<file path="config.mk">
export PLATFORM = asap7
export DESIGN_NAME = irq_encoder_8_3_flat
export DESIGN_NICKNAME = d
export VERILOG_FILES = /design/src/rtl/irq_encoder_8_3_if.sv /design/src/rtl/irq_encoder_8_3.sv /design/src/flat_wrapper.sv
export SDC_FILE = /design/constraint.sdc
export NUM_CORES = 1
export LEC_CHECK = 0
export ABC_AREA = 1
export BUFFER_PORTS_ARGS = -buffer_cell BUFx2_ASAP7_75t_R
export CORE_AREA = 1.2 1.2 6.5 6.7
export CORNER = BC
export CTS_CLUSTER_DIAMETER = 30
export DETAILED_ROUTE_END_ITERATION = 7
export DIE_AREA = 0 0 7.7 7.9
export GPL_ROUTABILITY_DRIVEN = 0
export PLACE_DENSITY = 0.77
export SYNTH_ARGS = -nofsm -noshare
export SYNTH_HDL_FRONTEND = slang
export SYNTH_SLANG_ARGS = --single-unit
export TNS_END_PERCENT = 100
</file>
<file path="constraint.sdc">
# times in ps, capacitances in fF
create_clock -name clk -period 170 [get_ports clk]
set_input_delay 34 -clock clk [delete_from_list [all_inputs] [get_ports clk]]
set_output_delay 34 -clock clk [all_outputs]
set_load 10 [all_outputs]
</file>
<file path="src/rtl/irq_encoder_8_3_if.sv">
// Request/presentation bundle for the 8:3 interrupt priority encoder.
// The master side owns the request lines and the consumer's ready.
// The slave side is the encoder, which drives the code and its status.
interface irq_encoder_8_3_if;
    logic       E;        // request enable
    logic [7:0] d;        // request lines
    logic       ready;    // consumer accepts y when valid is high
    logic [2:0] y;        // presented index
    logic       valid;    // y is meaningful
    logic [7:0] pending;  // sticky pending requests
    logic       lost;     // request hit an already-pending line
    logic       idle;     // nothing pending and nothing presented

    modport master (
        output E, d, ready,
        input  y, valid, pending, lost, idle
    );

    modport slave (
        input  E, d, ready,
        output y, valid, pending, lost, idle
    );
endinterface

</file>
<file path="src/rtl/irq_encoder_8_3.sv">
// Sequential 8:3 priority encoder.
// Request pulses are collected into a sticky pending register. The index of
// the highest-priority pending line is presented over valid/ready, and that
// line's pending bit clears when the code is accepted. A presented code is
// never pre-empted, and one bubble cycle separates accepted codes.
module irq_encoder_8_3 #(
    parameter int PRIO_MSB_FIRST = 1   // 1: bit 7 wins, 0: bit 0 wins
) (
    input  logic               clk,
    input  logic               rst,    // synchronous, active high
    irq_encoder_8_3_if.slave   bus
);

    typedef enum logic {
        ST_IDLE,
        ST_PRESENT
    } state_t;

    state_t     state_q;
    logic [7:0] pending_q, pending_d;
    logic [2:0] y_q;
    logic       valid_q;
    logic       lost_q, lost_d;

    logic [7:0] set_mask;
    logic [7:0] clr_mask;
    logic [2:0] top_idx;

    // Capture path: set new requests, clear the accepted line; set wins on overlap.
    always_comb begin
        // NOTE: every always_comb output gets a default first so no path can infer a latch.
        set_mask  = 8'h00;
        clr_mask  = 8'h00;
        if (bus.E) begin
            set_mask = bus.d;
        end
        if (valid_q && bus.ready) begin
            clr_mask = 8'h01 << y_q;
        end
        pending_d = (pending_q & ~clr_mask) | set_mask;
        // A pulse on the line being cleared this cycle re-arms it and is not a loss.
        lost_d    = |(set_mask & pending_q & ~clr_mask);
    end

    // Highest-priority index of the registered pending vector (this cycle's
    // arrivals are not yet eligible). Later loop hits overwrite earlier ones.
    always_comb begin
        top_idx = 3'd0;
        if (PRIO_MSB_FIRST != 0) begin
            for (int i = 0; i < 8; i++) begin
                if (pending_q[i]) top_idx = 3'(i);
            end
        end else begin
            for (int i = 7; i >= 0; i--) begin
                if (pending_q[i]) top_idx = 3'(i);
            end
        end
    end

    // Pending/lost registers and the IDLE/PRESENT presentation FSM.
    always_ff @(posedge clk) begin
        // NOTE: sequential state uses non-blocking assignments only, so every
        // register samples pre-edge values regardless of statement order.
        if (rst) begin
            pending_q <= 8'h00;
            y_q       <= 3'd0;
            valid_q   <= 1'b0;
            lost_q    <= 1'b0;
            state_q   <= ST_IDLE;
        end else begin
            pending_q <= pending_d;
            lost_q    <= lost_d;
            case (state_q)
                ST_IDLE: begin
                    if (pending_q != 8'h00) begin
                        y_q     <= top_idx;
                        valid_q <= 1'b1;
                        state_q <= ST_PRESENT;
                    end
                end
                ST_PRESENT: begin
                    // y is held until accepted; newer requests never pre-empt it.
                    if (bus.ready) begin
                        valid_q <= 1'b0;
                        state_q <= ST_IDLE;
                    end
                end
                default: begin
                    valid_q <= 1'b0;
                    state_q <= ST_IDLE;
                end
            endcase
        end
    end

    assign bus.y       = y_q;
    assign bus.valid   = valid_q;
    assign bus.pending = pending_q;
    assign bus.lost    = lost_q;
    assign bus.idle    = (pending_q == 8'h00) && !valid_q;

endmodule

</file>
<file path="src/flat_wrapper.sv">
// flat-port wrapper written by rule: the top's interface ports become plain ports
module irq_encoder_8_3_flat 
#(
    parameter int PRIO_MSB_FIRST = 1                                  
)
  (clk, rst, bus_E, bus_d, bus_ready, bus_y, bus_valid, bus_pending, bus_lost, bus_idle);
  irq_encoder_8_3_if bus_i ();
  input  logic clk;
  input  logic rst;
  input wire logic [$bits(bus_i.E)-1:0] bus_E;
  input wire logic [$bits(bus_i.d)-1:0] bus_d;
  input wire logic [$bits(bus_i.ready)-1:0] bus_ready;
  output wire logic [$bits(bus_i.y)-1:0] bus_y;
  output wire logic [$bits(bus_i.valid)-1:0] bus_valid;
  output wire logic [$bits(bus_i.pending)-1:0] bus_pending;
  output wire logic [$bits(bus_i.lost)-1:0] bus_lost;
  output wire logic [$bits(bus_i.idle)-1:0] bus_idle;
  assign bus_i.E = bus_E;
  assign bus_i.d = bus_d;
  assign bus_i.ready = bus_ready;
  assign bus_y = bus_i.y;
  assign bus_valid = bus_i.valid;
  assign bus_pending = bus_i.pending;
  assign bus_lost = bus_i.lost;
  assign bus_idle = bus_i.idle;
  irq_encoder_8_3 #(.PRIO_MSB_FIRST(PRIO_MSB_FIRST)) u_core (.clk(clk), .rst(rst), .bus(bus_i));
endmodule
</file>
<file path="asap7_excerpts/config.mk">
# Excerpt of asap7/config.mk
# The design's config.mk overrides what is set with ?=.
export DONT_USE_CELLS          = *x1p*_ASAP7* *xp*_ASAP7*
export DONT_USE_CELLS          += SDF* ICG*
export MIN_ROUTING_LAYER       ?= M2
export MIN_CLK_ROUTING_LAYER   ?= M4
export MAX_ROUTING_LAYER       ?= M7
</file>
<file path="asap7_excerpts/tech.lef">
# Excerpt of asap7/lef/asap7_tech_1x_201209.lef
LAYER M1
  TYPE ROUTING ;
  DIRECTION VERTICAL ;
  PITCH 0.036 ;
  WIDTH 0.018 ;
END M1
LAYER M2
  TYPE ROUTING ;
  DIRECTION HORIZONTAL ;
  WIDTH 0.018 ;
  PITCH 0.045 0.036 ;
END M2
LAYER M3
  TYPE ROUTING ;
  DIRECTION VERTICAL ;
  PITCH 0.036 ;
  WIDTH 0.018 ;
END M3
LAYER M4
  TYPE ROUTING ;
  DIRECTION HORIZONTAL ;
  PITCH 0.048 ;
  WIDTH 0.024 ;
END M4
LAYER M5
  TYPE ROUTING ;
  DIRECTION VERTICAL ;
  PITCH 0.048 ;
  WIDTH 0.024 ;
END M5
LAYER M6
  TYPE ROUTING ;
  DIRECTION HORIZONTAL ;
  PITCH 0.064 ;
  WIDTH 0.032 ;
END M6
LAYER M7
  TYPE ROUTING ;
  DIRECTION VERTICAL ;
  PITCH 0.064 ;
  WIDTH 0.032 ;
  TYPE ROUTING ;
  DIRECTION VERTICAL ;
END M7
# Excerpt of asap7/lef/asap7sc7p5t_28_R_1x_220121a.lef
SITE asap7sc7p5t
  CLASS CORE ;
  SIZE 0.054 BY 0.270 ;
END asap7sc7p5t
</file>
<file path="asap7_excerpts/setRC.tcl">
# Excerpt of asap7/setRC.tcl
# Resistance in kohm and capacitance in fF, per um of wire. Final timing uses extracted values instead.
set_layer_rc -layer M2 -resistance 4.62311E-02 -capacitance 1.84542E-01
set_layer_rc -layer M3 -resistance 3.63251E-02 -capacitance 1.53955E-01
set_layer_rc -layer M4 -resistance 2.03083E-02 -capacitance 1.89434E-01
set_layer_rc -layer M5 -resistance 1.93005E-02 -capacitance 1.71593E-01
set_layer_rc -layer M6 -resistance 1.18619E-02 -capacitance 1.76146E-01
set_layer_rc -layer M7 -resistance 1.25311E-02 -capacitance 1.47030E-01
set_wire_rc -signal -resistance 3.23151E-02 -capacitance 1.73323E-01
set_wire_rc -clock -resistance 5.13971E-02 -capacitance 1.44549E-01
</file>
<file path="asap7_excerpts/cells.lib">
/* Excerpt of the cell library that the flow read, with its values unchanged. It holds, for a
   selection of cell families, the type with the most instances after synthesis of run 1. It also
   covers part of the worst setup path after layout of run 1. Delay tables are given for some arcs
   of that path. Further tables are examples, with their first few index points only. All files have
   the units and conditions of the first. Everything else is left out. */
/* asap7/lib/NLDM/asap7sc7p5t_AO_RVT_FF_nldm_211120.lib.gz */
library (asap7sc7p5t_AO_RVT_FF_nldm_211120) {
  delay_model : table_lookup;
  capacitive_load_unit (1,ff);
  leakage_power_unit : "1pW";
  time_unit : "1ps";
  voltage_unit : "1V";
  input_threshold_pct_fall : 50;
  input_threshold_pct_rise : 50;
  nom_temperature : 0;
  nom_voltage : 0.77;
  output_threshold_pct_fall : 50;
  output_threshold_pct_rise : 50;
  slew_lower_threshold_pct_fall : 10;
  slew_lower_threshold_pct_rise : 10;
  slew_upper_threshold_pct_fall : 90;
  slew_upper_threshold_pct_rise : 90;
  operating_conditions (PVT_0P77V_0C) {
    process : 1;
    temperature : 0;
    voltage : 0.77;
  }
  cell (AOI21x1_ASAP7_75t_R) {
    area : 0.11664;
    leakage_power () {
      value : 80.7926;
    }
    pin (Y) {
      direction : output;
      function : "(!A1 * !B) + (!A2 * !B)";
      max_capacitance : 23.04;
    }
    pin (A1) {
      direction : input;
      capacitance : 1.23979;
    }
    pin (A2) {
      direction : input;
      capacitance : 1.08977;
    }
    pin (B) {
      direction : input;
      capacitance : 1.24162;
    }
  }
}
/* asap7/lib/NLDM/asap7sc7p5t_INVBUF_RVT_FF_nldm_220122.lib.gz */
library (asap7sc7p5t_INVBUF_RVT_FF_nldm_211120) {
  lu_table_template (delay_template_7x7_x1) {
    variable_1 : input_net_transition;
    variable_2 : total_output_net_capacitance;
  }
  cell (BUFx6f_ASAP7_75t_R) {
    area : 0.1458;
    pin (Y) {
      direction : output;
      function : "A";
      max_capacitance : 184.32;
      timing () {
        related_pin : "A";
        timing_sense : positive_unate;
        timing_type : combinational;
        cell_rise (delay_template_7x7_x1) {
          index_1 ("5, 10, 20, 40, 80, 160, 320");
          index_2 ("2.88, 5.76, 11.52, 23.04, 46.08, 92.16, 184.32");
          values ( \
            "11.1796, 12.8783, 15.8158, 21.211, 31.6714, 52.4367, 93.878", \
            "12.7552, 14.4453, 17.3573, 22.7503, 33.1754, 54.0266, 95.4381", \
            "15.2904, 17.0001, 19.9247, 25.3504, 35.7968, 56.5456, 97.9057", \
            "18.7636, 20.5212, 23.5191, 28.9429, 39.4394, 60.216, 101.649", \
            "23.2679, 25.1298, 28.2278, 33.6601, 44.03, 64.9119, 106.453", \
            "28.7549, 30.8306, 34.1025, 39.6278, 50.11, 70.8639, 112.367", \
            "34.8474, 37.2272, 40.9109, 46.8083, 57.3144, 77.7961, 119.399" \
          );
        }
      }
    }
    pin (A) {
      direction : input;
      capacitance : 1.33316;
    }
  }
  cell (INVx1_ASAP7_75t_R) {
    area : 0.04374;
    leakage_power () {
      value : 32.6162;
    }
    pin (Y) {
      direction : output;
      function : "!A";
      max_capacitance : 46.08;
    }
    pin (A) {
      direction : input;
      capacitance : 0.683716;
    }
  }
}
/* asap7/lib/NLDM/asap7sc7p5t_OA_RVT_FF_nldm_211120.lib.gz */
library (asap7sc7p5t_OA_RVT_FF_nldm_211120) {
  cell (OAI21x1_ASAP7_75t_R) {
    area : 0.11664;
    leakage_power () {
      value : 91.5746;
    }
    pin (Y) {
      direction : output;
      function : "(!A1 * !A2) + (!B)";
      max_capacitance : 46.08;
    }
    pin (A1) {
      direction : input;
      capacitance : 1.23921;
    }
    pin (A2) {
      direction : input;
      capacitance : 1.07892;
    }
    pin (B) {
      direction : input;
      capacitance : 1.37889;
    }
  }
}
/* asap7/lib/NLDM/asap7sc7p5t_SIMPLE_RVT_FF_nldm_211120.lib.gz */
library (asap7sc7p5t_SIMPLE_RVT_FF_nldm_250407) {
  lu_table_template (delay_template_7x7) {
    variable_1 : input_net_transition;
    variable_2 : total_output_net_capacitance;
  }
  cell (NAND2x1_ASAP7_75t_R) {
    area : 0.08748;
    cell_leakage_power : 73.0228;
    leakage_power () {
      value : 73.0228;
    }
    pin (Y) {
      direction : output;
      function : "(!A) + (!B)";
      max_capacitance : 46.08;
    }
    pin (A) {
      direction : input;
      capacitance : 1.07898;
    }
    pin (B) {
      direction : input;
      capacitance : 1.08055;
    }
  }
  cell (NOR3x2_ASAP7_75t_R) {
    area : 0.2916;
    pin (Y) {
      direction : output;
      function : "(!A * !B * !C)";
      max_capacitance : 92.16;
      timing () {
        related_pin : "C";
        timing_sense : negative_unate;
        timing_type : combinational;
        cell_rise (delay_template_7x7) {
          index_1 ("5, 10, 20, 40, 80, 160, 320");
          index_2 ("1.44, 2.88, 5.76, 11.52, 23.04, 46.08, 92.16");
          values ( \
            "8.90912, 10.8727, 14.7083, 22.2932, 37.3623, 67.4678, 127.706", \
            "10.0331, 12.021, 15.8721, 23.4658, 38.5677, 68.6915, 128.908", \
            "11.5413, 13.7232, 17.7816, 25.4074, 40.5138, 70.6663, 130.866", \
            "13.4497, 15.9277, 20.4299, 28.6732, 43.9732, 74.152, 134.35", \
            "15.4917, 18.5789, 23.9819, 33.3445, 50.0447, 80.765, 141.085", \
            "16.8707, 21.0823, 28.1205, 39.6105, 58.8227, 92.6151, 154.13", \
            "16.7907, 22.6413, 32.1761, 47.1273, 70.8799, 110.168, 178.092" \
          );
        }
      }
    }
    pin (A) {
      direction : input;
      capacitance : 2.90047;
    }
    pin (B) {
      direction : input;
      capacitance : 2.83544;
    }
    pin (C) {
      direction : input;
      capacitance : 2.63188;
    }
  }
}
/* asap7/lib/NLDM/asap7sc7p5t_SEQ_RVT_FF_nldm_220123.lib */
library (asap7sc7p5t_SEQ_RVT_FF_nldm_220123) {
  power_lut_template (passive_power_template_7x1) {
    variable_1 : input_transition_time;
  }
  cell (DFFHQNx1_ASAP7_75t_R) {
    area : 0.2916;
    leakage_power () {
      value : 150.698;
    }
    pin (QN) {
      direction : output;
      function : "IQN";
      max_capacitance : 46.08;
    }
    pin (CLK) {
      direction : input;
      capacitance : 0.52201;
      internal_power () {
        when : "(!D * !QN)";
        fall_power (passive_power_template_7x1) {
          index_1 ("5, 10");
          values ( \
            "0.729938, 0.724046" \
          );
        }
      }
    }
    pin (D) {
      direction : input;
      capacitance : 0.62135;
    }
    ff (IQN,IQNN) {
      clocked_on : "CLK";
      next_state : "!D";
    }
  }
}
</file>
=== Word level (Yosys, flattened, before mapping) ===
Index checks and enable logic that the tools add are counted.

* Word-level logic and storage cells: 37
* Output and inout port bits: 14
* Register bits after elaboration: 14
* Input bits: 12

* Shifts and indexed selects: 1
* Bitwise operators: 6
* Mux-type cells: 15
* Equal/unequal tests: 2
* Reduce and logical (&&, ||, !) cells: 8

{| class="wikitable"
|+ Operators by type and width
! kind !! number
|-
| $and 8x8->8 || 3
|-
| $mux 8 || 2
|-
| $mux 3 || 4
|-
| $logic_not 8->1 || 1
|-
| $not 8->8 || 1
|-
| $or 8x8->8 || 1
|-
| $reduce_bool 8->1 || 1
|-
| $reduce_or 8->1 || 1
|-
| $shl 1x3->8 const A || 1
|-
| $mux 1 || 5
|-
| $mux 2 || 2
|-
| $pmux 1 s2 || 2
|-
| $reduce_and 2->1 || 2
|-
| $logic_and 1x1->1 || 2
|-
| $ne 2x1->1 const B || 1
|-
| $ne 2x2->1 const B || 1
|-
| $logic_not 1->1 || 1
|-
| $not 1->1 || 1
|}

=== Logic depth before layout (Yosys ltp) ===
Gate-level depths: netlist of run 1.

* Depth after elaboration: 7
* Mapped depth: 7
* Depth with buffers taken out: 6

=== Worst setup path before layout of run 1 ===
Ideal clock, no wire load.

* Path type: register to output
* Start: register u_core.pending_q[0], in the netlist u_core.bus.pending[0]
* End: output port bus_idle
* Path buffers: 0
* Stages on the path, launching flop included: 4
* Arrival: 126.2 ps
* Required time: 136.0 ps
* Slack: 9.8 ps
* Cell sequence: DFFHQNx1 INVx2 NOR3x2 AND3x1

* Cells in the longest elaborated chain, start to end: 2

{| class="wikitable"
|+ RTL lines
! element !! RTL line !! text
|-
| from (decl) || irq_encoder_8_3.sv:20 || <nowiki>logic [7:0] pending_q, pending_d;</nowiki>
|-
| from (signal assigned) || irq_encoder_8_3.sv:71 || <nowiki>pending_q <= pending_d;</nowiki>
|-
| $logic_not 8->1 || irq_encoder_8_3.sv:100 || <nowiki>assign bus.idle = (pending_q == 8'h00) && !valid_q;</nowiki>
|-
| $logic_and 1x1->1 || irq_encoder_8_3.sv:100 ||
|-
| to (decl) || flat_wrapper.sv:17 || <nowiki>output wire logic [$bits(bus_i.idle)-1:0] bus_idle;</nowiki>
|}

No other way between the ends.

=== Final worst setup path of run 1 ===
* Start: register u_core.pending_q[1], in the netlist u_core.bus.pending[1]
* End: output port bus_idle

The elaborated chain is that of the path after synthesis.

=== Use of the excerpt's cells after synthesis of run 1 ===
{| class="wikitable"
|+ Instances and area
! library cell !! number !! area (µm²)
|-
| NAND2x1 || 16 || 1.400
|-
| AOI21x1 || 15 || 1.750
|-
| OAI21x1 || 15 || 1.750
|-
| DFFHQNx1 || 14 || 4.082
|-
| INVx1 || 13 || 0.569
|-
| NOR3x2 || 1 || 0.292
|-
| BUFx6f || 1 || 0.146
|-
| other types (12) || 38 || 3.980
|-
| all cells || 113 || 13.968
|}

=== Worst setup path after layout of run 1, arc by arc ===
Loads are pin plus wire capacitance. Wire resistance can move a delay away from a plain table lookup.

* Path type: register to output
* Launch clock arrival: 32.0 ps

{| class="wikitable"
|+ Arc by arc
! library cell !! arc !! transitions !! input wire delay (ps) !! slew at the input (ps) !! fanout !! load (fF) !! cell delay (ps)
|-
| DFFHQNx1 || CLK to QN || rise to rise || 0.0 || 20.7 || 3 || 3.77 || 49.5
|-
| INVx3 || A to Y || rise to fall || 0.3 || 31.6 || 2 || 3.54 || 10.2
|-
| NOR3x2 || C to Y || fall to rise || 0.4 || 13.4 || 2 || 1.61 || 10.7
|-
| AND3x1 || C to Y || rise to rise || 0.2 || 13.6 || 1 || 1.38 || 20.6
|-
| BUFx6f || A to Y || rise to rise || 0.1 || 13.5 || 1 || 10.36 || 16.9
|}

* Arrival: 142.4 ps
* Required time: 136.0 ps
* Slack: -6.4 ps

==> summary.txt, run 1 <==
Outcome
  • Status: finished with violations
  • Violated checks: setup timing

Clocking
  • CTS Sinks: 14
  • Clock transition at path regs: between 20 and 25 ps
  • Max H-tree Level: 1
  • CTS max path bufs: 2
  • Cts hold-fix bufs: 0
  • CTS tree: done
  • Worst-Skew Late Latency: approximately 32 ps
  • Root buf cell: BUFx2
  • TritonCTS Buffers: 3

Synth
  • Post-Syn Area: 14.0 µm²
  • Sequential-to-total area share from yosys stat: between 20 and 30%
  • Synth area leader: DFFHQNx1
  • Synth warnings: 1
  • Simple-Gate Fraction of Synth Area: between 30 and 40%
  • Adder-Cell Fraction of Synth Area: 0%
  • Async SR Flop Fraction: 0%
  • Post-synthesis xor/xnor area fraction: 0%
  • Largest family of logic cells by synthesized area: simple AND/OR/NAND/NOR gates
  • Area contributors post-synth: DFFHQNx1 29%, AOI21x1 13%, OAI21x1 13%
  • Top_reg_cell synth: DFFHQNx1
  • Avg Cell Area, Syn: approximately 0.12 µm²
  • Commonest cells post-synth: 16 x NAND2x1, 15 x AOI21x1, 15 x OAI21x1, 14 x DFFHQNx1, 13 x INVx1
  • Synthesized netlist cell count: roughly 110
  • Count leader, synth: NAND2x1
  • Netlist cell types: 19
  • Post-synth top area share: 29.2%
  • Post-synth net total: ~130
  • Post-synthesis compound-gate area fraction: between 20% and 30%
  • Synthesis-stage register bit count: 14

Setup path
  • Startpoint Class: register
  • WP data required: between 100 and 150 ps
  • WP data arrival: 142 ps
  • R2R depth: 5
  • FF-to-FF setup slack: 22 ps
  • CP Max Fanout: 3
  • R2R Path End: u_core.bus.lost
  • Kind of critical path: reg -> out
  • Worst Setup EP: bus_idle
  • Crit path capture type: output pin
  • Worst Setup SP: u_core.bus.pending[1]
  • Reg-to-reg startpoint: u_core.bus.y[2]

Drt
  • Drt via density: 5.45
  • ANT nets after route: 0
  • Detailed-route via count: ~1,000
  • DRC: 0
  • First drt pass iteration count: 2
  • WL/cell: 1.36 µm
  • Routed wire length: 260 µm
  • 1st-iter DRT viols: 12

Global routing
  • Number of global-route vias before repair: approximately 1,100
  • Largest net degree at the start of global routing: 13
  • Gr ovfl total: 0
  • M4 global-route usage: around 2.3%
  • GRT Util Overall: between 5 and 6%
  • M2 usage: 12.0%
  • M3 Track Usage GR: between 10% and 20%
  • First-pass GRT wire length: between 400 and 500 µm
  • Global-route layer with the greatest usage: M3

STA
  • RSZ-0062 raised after global routing: yes
  • Clock Skew: ~2.5 ps
  • Final setup margin: -6.45 ps
  • Worst-margin pin slew: 58.6 ps
  • Final worst path period share: 104%
  • Setup tns final: -6.45 ps
  • Setup violators final: 1
  • Final Hold Fails: 0
  • Max-slew violations: 0
  • Headroom to the max-slew limit: 81.7%
  • Fmax: roughly 5700 MHz
  • Minimum clock period: ~180 ps

Floorplanning
  • Rows: 19
  • Ports: 26
  • Die area: about 61 µm²
  • Core Footprint: approximately 27 µm²
  • Initial Utilization: 52.0%
  • Chip height: approximately 7.9 µm
  • Die X: 7.70 µm

Final layout
  • Area Growth Syn to Fin: 31.8%
  • Core Util, Final: approximately two thirds
  • N_diodes: 0
  • Fin nets: ~170
  • Design area: between 15 and 20 µm²
  • Share of cells above drive strength 1: 39.2%

Placed design
  • DP Area: 17.1 µm²
  • HPWL Detailed: 220 µm
  • IO buf count: 25
  • Pre-CTS WS: a little under 20 ps

Pwr
  • P_leak: roughly 11 nW
  • Worst vdd ir: 0.0115 V
  • PD cells: between 20,000 and 25,000 nW/µm²

Min path
  • Worst hold path type: in -> reg

Run
  • Max_cap viols: 0
-- cell type report --
class / instances / area (µm²)
inverters: 21 / 1.18
fillers: 147 / 8.46
clock buffers: 4 / 0.335
repair buffers: 38 / 3.22
flip-flops and latches: 14 / 4.08
well taps: 38 / 1.11
multi-input cells: 76 / 8.49
-- critical path: stages (launching register included) --
cell and delay [ps]:
DFFHQNx1 49, INVx3 10, NOR3x2 11, AND3x1 21, BUFx6f 17
-- sequential cells by signal, summed over array words and instances (netlist names) --
| register | flops |
|---|---|
| u_core.state_q | 1 |
| u_core.bus.pending | 8 |
| u_core.bus.valid | 1 |
| u_core.bus.lost | 1 |
| u_core.bus.y | 3 |
-- per-stage QoR --
stage               power [W]  cells  hold slack [ps]
finish               0.000418    191             15.7
global route         0.000431    191             16.6
CTS                  0.000415    189             16.1
detailed placement   0.000327    179             44.7
global placement     0.000326    179             45.0
floorplan            0.000294    113             39.7
-- logic make-up after synthesis --
family | count (synthesis)
flip-flops | 14
buffers and inverters | 23
AND/OR/NAND/NOR | 39
AO/OA/AOI/OAI | 37
-- cells in the final DEF, fill, tap and decap left out --
master     n
AND2x2     1
AND3x1     2
AO21x1     7
AOI21x1   15
BUFx2     22
BUFx3     16
BUFx4f     1
BUFx6f     3
DFFHQNx1  14
INVx1     13
INVx2      4
INVx3      2
INVx4      1
INVx8      1
NAND2x1   16
NAND2x2    5
NAND3x2    2
NOR2x1    11
NOR2x2     1
NOR3x2     1
OAI21x1   15
-- worst min-delay path by stage --
stage	slack, ps	depth (start not counted)	startpoint	to
after floorplan	40	2	bus_d[0]	u_core.bus.pending[0]
after global placement	45	2	u_core.state_q	u_core.bus.y[2]
after detailed placement	45	2	u_core.state_q	u_core.bus.y[2]
after CTS	16	3	bus_d[2]	u_core.bus.pending[2]
after global routing	17	3	bus_d[2]	u_core.bus.pending[2]
final	16	3	bus_d[2]	u_core.bus.pending[2]
-- routing by layer --
layer	wire [µm]	part of all wire (%)	vias up
M1	-	-	434
M2	101	39	548
M5	14	5.4	0
M7	0	0	-
M3	125	48	42
M4	19	7.3	17
M6	0	0	0
-- power breakdown --
part / total [W] / switching, W / internal, W / leakage [nW]
logic: 0.000180 / 0.000119 / 0.0000615 / 8.39
clock network: 0.0000818 / 0.0000438 / 0.0000380 / 0.217
registers: 0.000155 / 0.0000166 / 0.000139 / 2.24
-- timing repair --
item | in CTS | in global routing
setup buffers | 6 | 2
pin swaps | 4 | 3
cloned | 0 | 0
gates resized for setup | 5 | 7
setup endpoints to repair | 3 | 7
(Power assumes the default switching activity.)
==> run 2, diff against run 1 <==
Settings changed: ABC_AREA 1 to not set, CORE_AREA 1.2 1.2 6.5 6.7 to 1.2 1.2 6.1 6.3, DIE_AREA 0 0 7.7 7.9 to 0 0 7.3 7.5, MAX_ROUTING_LAYER set to M5, PLACE_DENSITY 0.77 to 0.76.
==> run 2 against run 1 <==
  * The run still ends with setup timing unresolved
  * Critical path depth unchanged
  * Die area down 10%
  * Worst setup slack worse by 10 ps
  * Clock skew down 0.40 ps
  * Sequential share of layout area up 4.7 points
  * Clock power down 0.7%
  * Sequential cell count unchanged
  * Area after synthesis down 18%
  * Wire length down 1.2%
  * Non-clock buffer count down 5
  * Global-route usage up 2.4 points
  * Synthesized cell count down 17%
==> summary.txt, run 2 <==
Drt
  • DRC: 0 (unchanged)
  • Highest metal used: M5
  • WL/cell: 1.55 µm (+14%)
  • 1st-iter DRT viols: 23 (+11)
  • WL M4: 16 µm (-16%)
  • ANT nets after route: 0 (unchanged)
  • Routed wl M3: 121 µm (-3.2%)
  • Routed wire length: 257 µm (-1.2%)
  • First drt pass iteration count: 4 (+2)
  • Detailed-route via count: 984 (-5.5%)
  • M2 WL: 99 µm (-2.0%)
  • Drt via density: 5.93 (+8.8%)

Pwr
  • Worst vdd ir: 0.00866 V (-24%)
  • P_leak: 9.05 nW (-17%)
  • PD cells: 25,500 nW/µm² (+12%)
  • Total power: 0.000391 W (-6.2%)
  • Internal: 0.000240 W (+0.87%)
  • Sequential power share: 40.4% (+3.2 points)
  • Clock network fraction of total power: 20.7% (+1.1 points)
  • Switching share of power: 38.6% (-4.3 points)
  • Psw: 0.000151 W (-16%)
  • Comb power frac: 38.9% (-4.3 points)

Floorplanning
  • Chip height: 7.50 µm (-5.1%)
  • Initial Utilization: 48.9% (-3.0 points)
  • Core Footprint: 23.4 µm² (-13%)
  • Die area: 54.8 µm² (-10%)
  • Ports: 26 (unchanged)
  • Rows: 18 (-1)
  • Die X: 7.30 µm (-5.2%)

Synth
  • Post-Syn Area: 11.4 µm² (-18%)
  • Async SR Flop Fraction: 0% (unchanged)
  • Commonest cells post-synth: 17 x INVx1, 14 x DFFHQNx1, 9 x AND2x2, 6 x AO21x1, 5 x NOR2x1
  • Synth warnings: 1 (unchanged)
  • Netlist cell types: 27 (+8)
  • Sequential-to-total area share from yosys stat: 35.7% (+6.5 points)
  • Top_reg_cell synth: DFFHQNx1
  • Area contributors post-synth: DFFHQNx1 36%, AND2x2 6.9%, INVx1 6.5%
  • Post-synth top area share: 35.7% (+6.5 points)
  • Post-synth net total: 106 (-15%)
  • Count leader, synth: INVx1
  • Synthesized netlist cell count: 94 (-17%)
  • Avg Cell Area, Syn: 0.122 µm² (-1.6%)
  • Synth area leader: DFFHQNx1
  • Synthesis-stage register bit count: 14 (unchanged)

Setup path
  • Reg-to-reg startpoint: u_core.bus.valid
  • Crit path capture type: output pin
  • WP data arrival: 152 ps (+10 ps)
  • R2R Path End: u_core.bus.lost
  • Kind of critical path: reg -> out
  • Startpoint Class: register
  • WP data required: 136 ps (about the same)
  • R2R depth: 5 (unchanged)
  • CP Max Fanout: 2 (-1)
  • FF-to-FF setup slack: 9 ps (-13 ps)

STA
  • Setup tns final: -16.5 ps (-10.0 ps)
  • Fmax: 5360 MHz (-5.4%)
  • Final setup margin: -16.5 ps (-10.0 ps)
  • Headroom to the max-slew limit: 83.9% (+2.2 points)
  • Final Hold Fails: 0 (unchanged)
  • Minimum clock period: 186 ps (+10.0 ps)
  • Hold_ws: 13.0 ps (-2.70 ps)
  • Clock Skew: 2.05 ps (-0.401 ps)
  • RSZ-0062 raised after global routing: yes
  • Max-slew violations: 0 (unchanged)
  • Worst-margin pin slew: 51.4 ps (-7.16 ps)
  • Setup violators final: 1 (unchanged)
  • Final worst path period share: 110% (+5.9 points)

Min path
  • Worst hold path type: in -> reg
  • Worst Hold Endpoint: u_core.bus.pending[4]
  • Worst Hold Depth: 2 (-1)
  • Critical hold path startpoint: rst

Clocking
  • Root buf cell: BUFx2
  • Clock transition at path regs: 19 ps (about the same)
  • Cts hold-fix bufs: 0 (unchanged)
  • Max H-tree Level: 1 (unchanged)
  • TritonCTS Buffers: 3 (unchanged)
  • Worst-Skew Late Latency: 32 ps (about the same)
  • CTS tree: done
  • CTS Sinks: 14 (unchanged)
  • CTS max path bufs: 2 (unchanged)

Final layout
  • Area Growth Syn to Fin: 34.4%
  • Area of the multi-input gates: 6.07 µm² (-29%)
  • Fin nets: 143 (-14%)
  • Max FFs per register: 8 (unchanged)
  • FILL cells: 135 (-8.2%)
  • Commonest non-fill, non-tap cell in the layout: BUFx2
  • Register area: 4.13 µm² (+1.1%)
  • Share of cells above drive strength 1: 52.3% (+13 points)
  • Most frequent cells in the layout: 26 x BUFx2, 17 x INVx1, 11 x DFFHQNx1, 9 x AND2x2, 9 x BUFx3
  • Core Util, Final: 65.8% (-2.7 points)
  • Design area: 15.4 µm² (-17%)
  • N_diodes: 0 (unchanged)

Global routing
  • First-pass GRT wire length: 440 µm (-2.0%)
  • Largest net degree at the start of global routing: 11 (-2)
  • GRT Util Overall: 8.24% (+2.4 points)
  • Gr ovfl total: 0 (unchanged)
  • Number of global-route vias before repair: 1,014 (-6.1%)

Placed design
  • DP Area: 14.8 µm² (-13%)
  • IO buf count: 25 (unchanged)
  • HPWL Detailed: 207 µm (-5.7%)

Outcome
  • Status: finished with violations
  • Violated checks: setup timing

Run
  • Max_cap viols: 0 (unchanged)
-- run 2: cell types whose count changed after synthesis, sizes merged, moves of 3 or more --
cell / previous run / this run
NAND2: 21 / 4
AOI21: 15 / 0
OAI21: 15 / 0
AND2: 1 / 9
NOR2: 12 / 6
AND4: 0 / 4
OA21: 0 / 4
AND5: 0 / 3
OA211: 0 / 3
OAI22: 0 / 3
-- run 2: layer usage --
layer | up-vias | track usage [%]
M4 | 21 | 1.82
M3 | 56 | 11.8
M2 | 504 | 13.3
M1 | 403 | -
M6 | 0 | -
M7 | - | -
M5 | 0 | 4.04
-- run 2: stage by stage --
step | setup slack, ps | cells
2_1_floorplan | 0.0344 | 94
3_3_place_gp | 3.92 | 161
3_5_place_dp | 2.10 | 161
4_1_cts | -17.6 | 166
5_1_grt | -22.1 | 166
6_report | -16.5 | 166
-- run 2: cell type report --
class,count,area share [%]
multi-input combinational,57,39.5
sequential,14,26.9
timing repair buffer,33,17.0
inverter,22,7.69
tap,36,6.83
clock buffer,4,2.18
-- run 2: cell families (layout without fill, tap and decap cells) --
kind of cell	Yosys count	count (layout)	synth area share, %
compound gates	24	24	25.0
buf+inv	23	59	11.2
flops	14	14	35.7
simple gates	33	33	28.1
-- run 2: how the worst max path moves through the flow --
stage                               start              end  slack, ps
floorplan                 u_core.bus.y[2]  u_core.bus.lost       0.03
global placement          u_core.bus.y[0]  u_core.bus.lost          4
detailed placement        u_core.bus.y[0]  u_core.bus.lost          2
CTS                 u_core.bus.pending[3]         bus_idle        -18
global route        u_core.bus.pending[2]         bus_idle        -22
finish              u_core.bus.pending[2]         bus_idle        -16
-- run 2: power by group through the flow --
stage          Combinational, W  Clock [W]  Sequential (W)
2_1_floorplan          0.000117          0        0.000160
3_3_place_gp           0.000148          0        0.000162
3_5_place_dp           0.000149          0        0.000163
4_1_cts                0.000153  0.0000836        0.000158
5_1_grt                0.000158  0.0000875        0.000159
6_report               0.000152  0.0000812        0.000158
-- run 2: timing repair --
item / in CTS / in global routing
setup buffers: 1 / 0
gates resized for setup: 3 / 2
pin swaps: 0 / 1
setup endpoints to repair: 1 / 3
-- run 2: critical path: stages (launching register included) --
cell and delay, ps:
DFFHQNx1 41, AND2x2 19, AND3x1 21, AND3x1 21, BUFx6f 17
==> run 3, diff against run 2 <==
Settings changed: CELL_PAD_IN_SITES_DETAIL_PLACEMENT set to 0, CELL_PAD_IN_SITES_GLOBAL_PLACEMENT set to 2, CORE_AREA 1.2 1.2 6.1 6.3 to 1.2 1.2 7.1 7.3, DIE_AREA 0 0 7.3 7.5 to 0 0 8.3 8.5, PLACE_DENSITY 0.76 to not set, PLACE_DENSITY_LB_ADDON set to 0.1.
Clock period 170 ps to 220 ps, I/O delays scaled along.
==> run 3 against run 2 <==
  * The run now ends clean
  * Global-route usage shrank 1.4 points
  * Power shrank 25%
  * Sequential cell count is the same
  * Utilization shrank 23 points
  * Die area grew 29%
  * Cell area shrank 2.5%
  * Via count shrank 0.61%
  * Wire length grew 7.4%
  * Register-to-register slack gained 42 ps
  * Clock-buffer cell count is the same
==> summary.txt, run 3 (synthesis gave the netlist of run 2 again) <==
Pwr
  • P_leak: 8.32 nW (-8.0%)
  • Sequential power share: 41.6% (+1.2 points)
  • Clock network fraction of total power: 21.0% (+0.3 points)
  • Psw: 0.000114 W (-25%)
  • Comb power frac: 37.4% (-1.5 points)
  • Worst vdd ir: 0.00916 V (+5.8%)
  • Internal: 0.000179 W (-25%)
  • Switching share of power: 38.8% (+0.21 points)
  • PD cells: 19,600 nW/µm² (-23%)

Global routing
  • Global-route layer with the greatest usage: M2
  • GRT Util Overall: 6.83% (-1.4 points)
  • M4 global-route usage: 1.54% (-0.28 points)
  • First-pass GRT wire length: 446 µm (+1.4%)
  • Largest net degree at the start of global routing: 11 (unchanged)
  • Number of global-route vias before repair: 984 (-3.0%)
  • Gr ovfl total: 0 (unchanged)
  • M3 Track Usage GR: 10.0% (-1.8 points)
  • M2 usage: 11.1% (-2.2 points)

STA
  • Setup violators final: 0 (-1)
  • Fmax: approximately 4800 MHz
  • Max-slew violations: 0 (unchanged)
  • Minimum clock period: ~210 ps
  • Final setup margin: 11.2 ps (+27.7 ps)
  • Worst-margin pin slew: 65.5 ps (+14.0 ps)
  • RSZ-0062 raised after global routing: no
  • Clock Skew: 1.86 ps (-0.189 ps)
  • Final worst path period share: roughly 95%
  • Hold_ws: 22.9 ps (+9.97 ps)
  • Setup tns final: 0 ps (+16.5 ps)
  • Final Hold Fails: 0 (unchanged)
  • Headroom to the max-slew limit: 79.5% (-4.4 points)

Floorplanning
  • Initial Utilization: 33.0% (-16 points)
  • Ports: 26 (unchanged)
  • Die X: 8.30 µm (+14%)
  • Rows: 22 (+4)
  • Die area: 70.6 µm² (+29%)
  • Chip height: 8.50 µm (+13%)
  • Core Footprint: 34.6 µm² (+48%)

Final layout
  • FILL cells: 196 (+45%)
  • N_diodes: 0 (unchanged)
  • Most frequent cells in the layout: 28 x BUFx2, 17 x INVx1, 14 x DFFHQNx1, 9 x AND2x2, 6 x AO21x1
  • Commonest non-fill, non-tap cell in the layout: BUFx2
  • Area Growth Syn to Fin: 31.1%
  • Share of cells above drive strength 1: 48.0% (-4.3 points)
  • Post-route insts no fill: 169 (+1.8%)
  • Max FFs per register: 8 (unchanged)
  • Fin nets: 138 (-3.5%)

Setup path
  • Startpoint Class: register
  • CP Max Fanout: 4 (+2)
  • WP data arrival: 165 ps (+12 ps)
  • R2R depth: 5 (unchanged)
  • Worst Setup EP: bus_idle
  • WP data required: 176 ps (+40 ps)
  • Reg-to-reg startpoint: u_core.bus.y[0]
  • Worst Setup SP: u_core.bus.pending[3]
  • R2R Path End: u_core.bus.lost
  • Crit path capture type: output pin
  • FF-to-FF setup slack: 51 ps (+42 ps)
  • Kind of critical path: reg -> out

Drt
  • Routed wire length: 276 µm (+7.4%)
  • First drt pass iteration count: 2 (-2)
  • ANT nets after route: 0 (unchanged)
  • Drt via density: 5.79 (-2.4%)
  • 1st-iter DRT viols: 11 (-52%)
  • WL/cell: 1.63 µm (+5.5%)
  • Detailed-route via count: 978 (-0.61%)
  • DRC: 0 (unchanged)

Clocking
  • TritonCTS Buffers: 3 (unchanged)
  • Worst-Skew Late Latency: 31 ps (about the same)
  • Root buf cell: BUFx2
  • Cts hold-fix bufs: 0 (unchanged)
  • CTS max path bufs: 2 (unchanged)
  • Clock transition at path regs: 19 ps (about the same)
  • Max H-tree Level: 1 (unchanged)
  • CTS Sinks: 14 (unchanged)
  • CTS tree: done

Run
  • Max_cap viols: 0 (unchanged)

Min path
  • Worst Hold Depth: 2 (unchanged)
  • Worst hold path type: in -> reg

Placed design
  • IO buf count: 25 (unchanged)
  • Cells after DPL: 163 (+1.2%)
  • HPWL Detailed: 224 µm (+8.2%)
  • Pre-CTS WS: 35.5 ps (+33.4 ps)

Outcome
  • Status: finished clean
[run 3: worst min-delay path by stage]
stage / start / to / slack, ps
floorplan: rst / u_core.bus.y[1] / 39
global placement: u_core.state_q / u_core.state_q / 52
detailed placement: u_core.state_q / u_core.state_q / 52
CTS: rst / u_core.bus.y[1] / 22
global route: rst / u_core.bus.y[1] / 22
finish: rst / u_core.bus.y[1] / 23
[run 3: area by class of cell]
class / instances / area (µm²) / share of cell area, %
clock buffer: 4 / 0.335 / 2.24
inverter: 22 / 1.14 / 7.59
multi-input combinational: 57 / 6.07 / 40.5
sequential: 14 / 4.08 / 27.2
tap: 44 / 1.28 / 8.56
timing repair buffer: 28 / 2.08 / 13.9
[run 3: timing repair]
| action | 4_1_cts | 5_1_grt |
|---|---|---|
| gates resized for setup | 0 | 0 |
| setup buffers | 2 | 0 |
| setup endpoints to repair | 1 | 0 |
[run 3: per-layer routing]
layer	vias to the layer above	wire length [µm]
M1	393	-
M2	514	117
M3	54	125
M4	17	16
M5	0	17
M6	0	0
M7	-	0
[run 3: power by group through the flow]
stage / registers, W / logic (W) / clock network, W
after detailed placement: 0.000126 / 0.000108 / 0
final: 0.000122 / 0.000110 / 0.0000616
after global placement: 0.000127 / 0.000108 / 0
after floorplan: 0.000122 / 0.0000900 / 0
after CTS: 0.000122 / 0.000110 / 0.0000630
after global routing: 0.000123 / 0.000114 / 0.0000663
[run 3: per-stage QoR]
| step | cell area (µm²) | total power, W | utilization (%) |
|---|---|---|---|
| after CTS | 15.0 | 0.000295 | 43.3 |
| after global placement | 14.5 | 0.000234 | 41.8 |
| after floorplan | 11.4 | 0.000212 | - |
| final | 15.0 | 0.000293 | 43.3 |
| after global routing | 15.0 | 0.000303 | 43.3 |
| after detailed placement | 14.5 | 0.000234 | 41.8 |
[run 3: worst max-delay path: stages, from the launching register on]
cell,delay (ps)
DFFHQNx1,40
AND2x2,18
AND3x1,27
AND3x1,20
BUFx2,26
